**config.mk**
```make
export PLATFORM = asap7
export DESIGN_NAME = hilo_muldiv_ctrl
export DESIGN_NICKNAME = d
export VERILOG_FILES = /design/src/rtl/hilo_muldiv_ctrl_pkg.sv /design/src/rtl/hilo_muldiv_ctrl_mul_unit.sv /design/src/rtl/hilo_muldiv_ctrl.sv
export SDC_FILE = /design/constraint.sdc
export NUM_CORES = 2
export LEC_CHECK = 0
export BUFFER_PORTS_ARGS = -buffer_cell BUFx2_ASAP7_75t_R
export CAP_MARGIN = 30
export CORE_ASPECT_RATIO = 1.25
export CORE_UTILIZATION = 28
export CORNER = TC
export CTS_BUF_LIST = BUFx16f_ASAP7_75t_R
export DETAILED_ROUTE_END_ITERATION = 7
export SLEW_MARGIN = 0
export SYNTH_ARGS = -nofsm -noshare
export SYNTH_HDL_FRONTEND = slang
export SYNTH_HIERARCHICAL = 1
export SYNTH_MINIMUM_KEEP_SIZE = 0
export SYNTH_SLANG_ARGS = --single-unit
```
**constraint.sdc**
```tcl
# times in ps, capacitances in fF
create_clock -name clk -period 1200 [get_ports clk]
set_input_delay 60 -clock clk [delete_from_list [all_inputs] [get_ports clk]]
set_output_delay 60 -clock clk [all_outputs]
set_load 2 [all_outputs]
```
**src/rtl/hilo_muldiv_ctrl_pkg.sv**
```systemverilog
// Shared types and constants for the HI/LO multiply/divide controller.
package hilo_muldiv_ctrl_pkg;

  localparam int unsigned Data_Bus = 32;
  localparam int unsigned Prod_W   = 2 * Data_Bus;
  localparam logic [Data_Bus-1:0] Zero_Word = '0;

  typedef enum logic [2:0] {
    OP_NONE  = 3'd0,
    OP_MULT  = 3'd1,
    OP_MULTU = 3'd2,
    OP_DIV   = 3'd3,
    OP_DIVU  = 3'd4,
    OP_MTHI  = 3'd5,
    OP_MTLO  = 3'd6
  } muldiv_op_t;

  typedef enum logic [1:0] {
    IDLE = 2'd0,
    MUL  = 2'd1,
    DIV  = 2'd2
  } muldiv_state_t;

  // Ops that hold the pipeline until a result commits
  function automatic logic is_long_op(input muldiv_op_t op);
    return (op == OP_MULT) || (op == OP_MULTU) || (op == OP_DIV) || (op == OP_DIVU);
  endfunction

endpackage

```
**src/rtl/hilo_muldiv_ctrl_mul_unit.sv**
```systemverilog
// Multi-cycle multiplier: latches operands on start, counts MUL_CYCLES, flags the commit cycle.
module hilo_muldiv_ctrl_mul_unit
  import hilo_muldiv_ctrl_pkg::*;
#(
  parameter int unsigned MUL_CYCLES = 2
) (
  input  logic                clk,
  input  logic                rst,
  input  logic                start,
  input  logic                active,
  input  logic                is_signed,
  input  logic [Data_Bus-1:0] a,
  input  logic [Data_Bus-1:0] b,
  output logic                done_c,
  output logic [Prod_W-1:0]   prod_c
);

  localparam int unsigned CNT_W = 4;

  logic [CNT_W-1:0]    cnt;
  logic [Data_Bus-1:0] a_q;
  logic [Data_Bus-1:0] b_q;
  logic                sign_q;
  logic [Prod_W-1:0]   a_ext;
  logic [Prod_W-1:0]   b_ext;

  // Operand capture and cycle counter
  always_ff @(posedge clk) begin
    if (rst) begin
      a_q    <= Zero_Word;
      b_q    <= Zero_Word;
      sign_q <= 1'b0;
      cnt    <= '0;
    end else if (start) begin
      a_q    <= a;
      b_q    <= b;
      sign_q <= is_signed;
      cnt    <= '0;
    end else if (active) begin
      cnt <= cnt + CNT_W'(1);
    end
  end

  // Product of the held operands; allowed to settle over several cycles
  always_comb begin
    a_ext  = {{Data_Bus{sign_q & a_q[Data_Bus-1]}}, a_q};
    b_ext  = {{Data_Bus{sign_q & b_q[Data_Bus-1]}}, b_q};
    prod_c = a_ext * b_ext;
    done_c = active && (cnt == CNT_W'(MUL_CYCLES - 1));
  end

endmodule

```
**src/rtl/hilo_muldiv_ctrl.sv**
```systemverilog
// EX-stage multiply/divide control and owner of the architectural HI/LO registers.
module hilo_muldiv_ctrl
  import hilo_muldiv_ctrl_pkg::*;
#(
  parameter int unsigned MUL_CYCLES  = 2,
  parameter int unsigned DIV_TIMEOUT = 64
) (
  input  logic                clk,
  input  logic                rst,
  input  logic                op_valid,
  input  muldiv_op_t          op,
  input  logic [Data_Bus-1:0] op_a,
  input  logic [Data_Bus-1:0] op_b,
  input  logic                flush,
  output logic                stall_o,
  output logic                div_start,
  output logic                div_signed,
  output logic [Data_Bus-1:0] div_src1,
  output logic [Data_Bus-1:0] div_src2,
  input  logic [Data_Bus-1:0] div_hi,
  input  logic [Data_Bus-1:0] div_lo,
  input  logic                div_finish,
  output logic [Data_Bus-1:0] hi_o,
  output logic [Data_Bus-1:0] lo_o,
  output logic                busy_o
);

  localparam int unsigned DIV_CNT_W = $clog2(DIV_TIMEOUT + 1);

  muldiv_state_t        state;
  muldiv_state_t        state_d;
  logic [DIV_CNT_W-1:0] div_cnt;
  logic                 mul_start;
  logic                 mul_done_c;
  logic [Prod_W-1:0]    mul_prod_c;
  logic                 div_load;
  logic                 div_stop;
  logic                 div_timeout;
  logic                 hi_we;
  logic                 lo_we;
  logic [Data_Bus-1:0]  hi_d;
  logic [Data_Bus-1:0]  lo_d;

  hilo_muldiv_ctrl_mul_unit #(
    .MUL_CYCLES(MUL_CYCLES)
  ) u_mul (
    .clk       (clk),
    .rst       (rst),
    .start     (mul_start),
    .active    (state == MUL),
    .is_signed (op == OP_MULT),
    .a         (op_a),
    .b         (op_b),
    .done_c    (mul_done_c),
    .prod_c    (mul_prod_c)
  );

  assign busy_o      = (state != IDLE);
  assign div_timeout = (state == DIV) && !div_finish &&
                       (div_cnt == DIV_CNT_W'(DIV_TIMEOUT - 1));

  // State register
  always_ff @(posedge clk) begin
    if (rst) state <= IDLE;
    else     state <= state_d;
  end

  // Next state, stall and HI/LO write decisions; flush overrides everything but reset
  always_comb begin
    state_d   = state;
    stall_o   = 1'b0;
    mul_start = 1'b0;
    div_load  = 1'b0;
    div_stop  = 1'b0;
    hi_we     = 1'b0;
    lo_we     = 1'b0;
    hi_d      = hi_o;
    lo_d      = lo_o;
    unique case (state)
      IDLE: begin
        if (op_valid && !flush) begin
          stall_o = is_long_op(op);
          case (op)
            OP_MULT, OP_MULTU: begin
              mul_start = 1'b1;
              state_d   = MUL;
            end
            OP_DIV, OP_DIVU: begin
              div_load = 1'b1;
              state_d  = DIV;
            end
            OP_MTHI: begin
              hi_we = 1'b1;
              hi_d  = op_a;
            end
            OP_MTLO: begin
              lo_we = 1'b1;
              lo_d  = op_a;
            end
            default: ;
          endcase
        end
      end
      MUL: begin
        stall_o = !mul_done_c;
        if (mul_done_c) begin
          hi_we   = 1'b1;
          lo_we   = 1'b1;
          hi_d    = mul_prod_c[Prod_W-1:Data_Bus];
          lo_d    = mul_prod_c[Data_Bus-1:0];
          state_d = IDLE;
        end
      end
      DIV: begin
        stall_o = !div_finish;
        if (div_finish) begin
          hi_we    = 1'b1;
          lo_we    = 1'b1;
          hi_d     = div_hi;
          lo_d     = div_lo;
          div_stop = 1'b1;
          state_d  = IDLE;
        end else if (div_timeout) begin
          div_stop = 1'b1;
          state_d  = IDLE;
        end
      end
      default: state_d = IDLE;
    endcase
    if (flush) begin
      state_d   = IDLE;
      mul_start = 1'b0;
      div_load  = 1'b0;
      div_stop  = 1'b1;
      hi_we     = 1'b0;
      lo_we     = 1'b0;
    end
  end

  // Architectural HI/LO registers
  always_ff @(posedge clk) begin
    if (rst) begin
      hi_o <= Zero_Word;
      lo_o <= Zero_Word;
    end else begin
      if (hi_we) hi_o <= hi_d;
      if (lo_we) lo_o <= lo_d;
    end
  end

  // Divider handshake: operands held stable while div_start is high
  always_ff @(posedge clk) begin
    if (rst) begin
      div_start  <= 1'b0;
      div_signed <= 1'b0;
      div_src1   <= Zero_Word;
      div_src2   <= Zero_Word;
    end else if (div_load) begin
      div_start  <= 1'b1;
      div_signed <= (op == OP_DIV);
      div_src1   <= op_a;
      div_src2   <= op_b;
    end else if (div_stop) begin
      div_start  <= 1'b0;
    end
  end

  // Cycles spent waiting on the divider, for the lost-finish guard
  always_ff @(posedge clk) begin
    if (rst)                div_cnt <= '0;
    else if (div_load)      div_cnt <= '0;
    else if (state == DIV)  div_cnt <= div_cnt + DIV_CNT_W'(1);
  end

endmodule

```
Word-level counts from Yosys, hierarchy flattened
Index checks and enable logic that the tools add are counted.
{"block": "word_totals", "in_bits": 136, "output_inout_bits": 132, "regBits": 208, "wordCells": 98}
{"block": "op_classes", "n_mul": 1, "n_eq_ne": 17, "n_reduce_logical": 22, "n_mux": 42, "bitwise": 2, "add_sub_neg": 2}
{"op": "two-way mux 32 bit", "count": 8}
{"op": "one-hot mux 32 bit (3 select lines)", "count": 2}
{"op": "multiplier 33 x 33 -> 64 bit", "count": 1}
{"op": "two-way mux 1 bit", "count": 23}
{"op": "AND reduction 6 bit", "count": 2}
{"op": "OR reduction 2 bit", "count": 5}
{"op": "== test 3 bit, second input constant", "count": 3}
{"op": "one-hot mux 1 bit (3 select lines)", "count": 3}
{"op": "two-way mux 2 bit", "count": 4}
{"op": "adder 7 x 1 -> 7 bit, second input constant", "count": 1}
{"op": "== test 7 x 6 -> 1 bit, second input constant", "count": 1}
{"op": "== test 3 x 2 -> 1 bit, second input constant", "count": 2}
{"op": "inequality test 2 bit, second input constant", "count": 3}
{"op": "one-hot mux 2 bit (3 select lines)", "count": 1}
{"op": "adder 4 x 1 -> 4 bit, second input constant", "count": 1}
{"op": "== test 4 x 1 -> 1 bit, second input constant", "count": 1}
{"op": "logical AND 1 bit", "count": 4}
{"op": "inequality test 2 x 1 -> 1 bit, second input constant", "count": 2}
{"op": "one-hot mux 2 bit (2 select lines)", "count": 1}
{"op": "AND reduction 4 bit", "count": 1}
{"op": "nonzero test 2 bit", "count": 2}
{"op": "== test 3 x 1 -> 1 bit, second input constant", "count": 1}
{"op": "logical NOT 1 bit", "count": 3}
{"op": "logical OR 1 bit", "count": 3}
{"op": "7 further kinds", "count": 8}

Depth between registers and ports, before layout
{"block": "depth", "ltp_word": 9, "depth_mapped": 35, "depth_no_buf": 32}

Hierarchy
Netlist, hierarchy kept.
{"module": "hilo_muldiv_ctrl_mul_unit", "area_per_inst_um2": 595.228, "instances": 1, "cells_per_inst": 5758, "seq_area_each_um2": 20.120}
{"module": "hilo_muldiv_ctrl", "area_per_inst_um2": 106.930, "instances": 1, "cells_per_inst": 868, "seq_area_each_um2": 40.532}

Worst setup path after synthesis
Ideal clock, no wire load.
{"block": "synth_path", "path_type": "register to register", "start": "register u_mul.b_q[7]", "end": "register hi_o[28]", "path_stages_with_launch": 31, "period_less_slack_ps": 1254.5, "required_ps": 1193.2, "setup_time_ps": 6.8, "arrival_time_ps": 1247.7, "path_slack_ps": -54.5, "path_buffers": 1, "cell_sequence": "DFFHQNx1 BUFx2 XNOR2x2 XNOR2x2 NOR2x1 XOR2x2 XNOR2x2 INVx1 OR3x1 OA21x2 XNOR2x2 INVx1 FAx1 INVx1 FAx1 INVx1 FAx1 INVx1 FAx1 OR2x2 MAJx2 OA21x2 MAJx2 MAJx2 OA21x2 AND4x1 OR4x1 OR3x1 OA211x2 OR4x1 OA211x2"}
{"block": "synth_via", "elab_chain_cells": 3}
{"item": "from (decl)", "line": "hilo_muldiv_ctrl_mul_unit.sv:22", "rtl": "logic [Data_Bus-1:0] b_q;"}
{"item": "from (signal assigned)", "line": "hilo_muldiv_ctrl_mul_unit.sv:31", "rtl": "b_q <= Zero_Word;"}
{"item": "multiplier 33 x 33 -> 64 bit", "line": "hilo_muldiv_ctrl_mul_unit.sv:48", "rtl": "prod_c = a_ext * b_ext;"}
{"item": "named net mul_prod_c[60]", "line": "hilo_muldiv_ctrl.sv:35", "rtl": "logic [Prod_W-1:0] mul_prod_c;"}
{"item": "two-way mux 32 bit", "line": "hilo_muldiv_ctrl.sv:106", "rtl": "if (mul_done_c) begin"}
{"item": "one-hot mux 32 bit (3 select lines)", "line": "hilo_muldiv_ctrl.sv:79", "rtl": "unique case (state)"}
{"item": "to (signal assigned)", "line": "hilo_muldiv_ctrl.sv:143", "rtl": "hi_o <= Zero_Word;"}
{"item": "to (signal assigned)", "line": "hilo_muldiv_ctrl.sv:146", "rtl": "if (hi_we) hi_o <= hi_d;"}
{"item": "to (decl)", "line": "hilo_muldiv_ctrl.sv:23", "rtl": "output logic [Data_Bus-1:0] hi_o,"}
The timed path passes the listed nets, and every way through them passes these cells. The select of a mux whose other input is x is not followed.
A chain may end at the register's enable or synchronous reset.

Final worst setup path
{"block": "layout_path", "start": "register u_mul.a_q[8]", "end": "register hi_o[23]"}
{"block": "layout_via", "elab_chain_cells": 3}
{"item": "from (decl)", "line": "hilo_muldiv_ctrl_mul_unit.sv:21", "rtl": "logic [Data_Bus-1:0] a_q;"}
{"item": "from (signal assigned)", "line": "hilo_muldiv_ctrl_mul_unit.sv:30", "rtl": "a_q <= Zero_Word;"}
{"item": "multiplier 33 x 33 -> 64 bit", "line": "hilo_muldiv_ctrl_mul_unit.sv:48"}
{"item": "named net mul_prod_c[55]", "line": "hilo_muldiv_ctrl.sv:35"}
{"item": "two-way mux 32 bit", "line": "hilo_muldiv_ctrl.sv:106"}
{"item": "one-hot mux 32 bit (3 select lines)", "line": "hilo_muldiv_ctrl.sv:79"}
The timed path passes the listed nets, and every way through them passes these cells. The select of a mux whose other input is x is not followed.

==> flow_metrics.tcl <==
set metrics [dict create \
    cap_violations 0 \
    synthSimpleGateAreaFrac 0.242 \
    die_h_um 58.0 \
    grt-ovfl-total 0 \
    cts_max_level 1 \
    grt_pass1_wl_um 28300 \
    worstSkewPairLatency_ps 74 \
    die_w_um 46.8 \
    via_count 51300 \
    grt_pass1_vias 48800 \
    finalWirelength_um 18900 \
    wl_m3_um 10300 \
    cts_sinks 208 \
    synthesis.nets 7790 \
    whs_ps 19.6 \
    slew_headroom 0.0654 \
    synth_area_leaders "FAx1 30%, NOR2x1 14%, INVx1 12%" \
    port_buffers 267 \
    nets 8154 \
    synth_xor_area_frac 0.0954 \
    netlist-cell-type-count 38 \
    start_util 0.281 \
    dieArea_mm2 0.00271 \
    crit_fanout 35 \
    drt_iter0_drc 1317 \
    finalCriticalPeriod_ps 1185 \
    p_leak_nw 844 \
    fin_ws_ps 15.3 \
    post-route-util 0.306 \
    dp_slack_ps -20.2 \
    stdcell_area_um2 764 \
    gp_congestion 0.626 \
    crit_type "flip-flop to flip-flop" \
    synth_comb_area_leader "adder cells" \
    crit_family "adder cells" \
    synth-compound-area-share 0.0852 \
    antenna_left 0 \
    worstHoldPathType "primary input to flip-flop" \
    ys_ff_latch 208 \
    seq_area_um2 61.6 \
    wl_m4_um 1890 \
    drive_gt1_frac 0.308 \
    drc 0 \
    multi_input_area_um2 526 \
    syn_area_per_cell_um2 0.106 \
    path_common_cell "FAx1" \
    tightest_slew_ps 299 \
    post-route-period-util 0.987 \
    fillers 11400 \
    slew_violations 0 \
    p_per_area_mw_per_mm2 716 \
    rsz0062_at_grt "true" \
    required_ps 1263 \
    max_stage_delay_ps 90 \
    clockBufferDepth 3 \
    setup_viol_count_final 0 \
    dr.pass1.iters 4 \
    startpoint_type "flip-flop" \
    outcome "completed" \
    numCtsBuffers 15 \
    yosys_warnings 33 \
    rows 207 \
    max_freq_mhz 844 \
    crit_buf_inv 9 \
    end_kind "flip-flop" \
    wirelength_m2_um 6060 \
    clock_tree.root_cell "BUFx16f" \
    hpwl_um 16000 \
    placed_area_um2 734 \
    syn_to_final_growth_pct 8.86 \
    cp_slowest_cell "FAx1" \
    synthFlopType "DFFHQNx1" \
    cts_tree "built" \
    async_flop_share 0 \
    setup-tns-final_ps 0 \
    grt_max_degree 95 \
    syn-cell-area_um2 702 \
    wl_per_cell_um 2.51 \
    track_usage 0.0829 \
    ios 268 \
    synth-adder-area-share 0.326 \
    synth_top_area_share 0.299 \
    antenna_cells 0 \
    hold_viol 0 \
    vias_per_cell 6.83 \
    cp_data_arrival_time_ps 1248 \
    clk_pin_slew_ps 17 \
    synth_largest_area_cell "FAx1" \
    synth_cells 6626 \
    ir_worst_vdd_v 0.00100 \
    ys_seq_area_frac 0.0864 \
    core_mm2 0.00250 \
    skew_ps 8.24 \
]
[cells by family after synthesis]
| kind of cell | Yosys count |
|---|---|
| fa+ha+maj | 1172 |
| buf+inv | 2376 |
| flops | 208 |
| simple gates | 1921 |
| compound gates | 532 |
| xor+xnor | 417 |
[final timing paths]
| kind | from | to | slack [ps] | cells past startpoint |
|---|---|---|---|---|
| worst max-delay path | u_mul/a_q[8] | hi_o[23] | 15 | 30 |
| worst min-delay path | op_b[12] | div_src2[12] | 20 | 2 |
| worst min register to register | div_signed | div_signed | 65 | 2 |
| worst max register to register | u_mul/a_q[8] | hi_o[23] | 15 | 30 |
[what timing repair did]
item                                    in CTS  in global routing
pin swaps                                   15                 64
gates resized for setup                      0                 24
hold buffers                                 0                  0
endpoints found under the hold margin        0                  0
endpoints found under the setup margin      21                 29
setup buffers                               38                193
[area by class of cell]
type                            instances  area share
Multi-Input combinational cell       4042       0.688
Inverter                             1982       0.114
Timing Repair Buffer                  741      0.0891
Sequential cell                       208      0.0806
Tap cell                              518      0.0198
Clock buffer                           16     0.00671
Clock inverter                          9     0.00248
[layout by cell type, fill, tap and decap left out, types with 48 or more instances in the layout]
cell,count
XNOR2x2,258
NAND2x1,235
OR4x1,72
OA211x2,267
DFFHQNx1,145
FAx1,1028
OA21x2,144
BUFx3,366
AND2x2,86
BUFx6f,101
XOR2x2,151
AO21x1,48
INVx1,1975
OR3x1,97
OR2x2,254
BUFx2,266
MAJx2,144
NOR2x1,1113
DFFHQNx2,61
[flip-flops by register name, summed over array words and instances (netlist names)]
name	cells
u_mul/sign_q	1
u_mul/a_q	32
state	2
u_mul/cnt	4
hi_o	32
lo_o	32
div_src2	32
div_cnt	7
div_src1	32
div_signed	1
div_start	1
u_mul/b_q	32
[where the power goes]
group / internal, mW / switching, mW / total, mW / leakage [nW]
registers: 0.214 / 0.00654 / 0.220 / 49.2
clock network: 0.0985 / 0.0965 / 0.195 / 9.76
logic: 0.0546 / 0.0770 / 0.132 / 785
[Yosys cell counts (all sizes together), types with 2 or more instances]
| library cell | count |
|---|---|
| AND2 | 86 |
| AND3 | 41 |
| AND4 | 7 |
| AND5 | 2 |
| AO21 | 50 |
| AO22 | 2 |
| AO221 | 2 |
| AO31 | 2 |
| AO32 | 3 |
| AOI21 | 15 |
| AOI211 | 4 |
| AOI22 | 4 |
| AOI221 | 6 |
| BUF | 394 |
| DFFHQN | 208 |
| FA | 1028 |
| INV | 1982 |
| MAJ | 144 |
| NAND2 | 237 |
| NAND3 | 3 |
| NOR2 | 1120 |
| OA21 | 144 |
| OA211 | 267 |
| OAI21 | 30 |
| OR2 | 254 |
| OR3 | 97 |
| OR4 | 72 |
| OR5 | 2 |
| XNOR2 | 266 |
| XOR2 | 151 |
[metal layers]
metal	vias up	global-route usage	share of wire
M1	17500	-	-
M2	30300	0.177	0.32
M3	3190	0.190	0.55
M4	292	0.0155	0.10
M5	0	0.0153	0.032
M6	0	0	0
M7	-	0	0
[through the flow]
step	std cells	power, mW
2_1_floorplan	6626	0.316
3_3_place_gp	7258	0.350
3_5_place_dp	7259	0.350
4_1_cts	7322	0.542
5_1_grt	7516	0.559
6_report	7516	0.548
(Power assumes the default switching activity.)
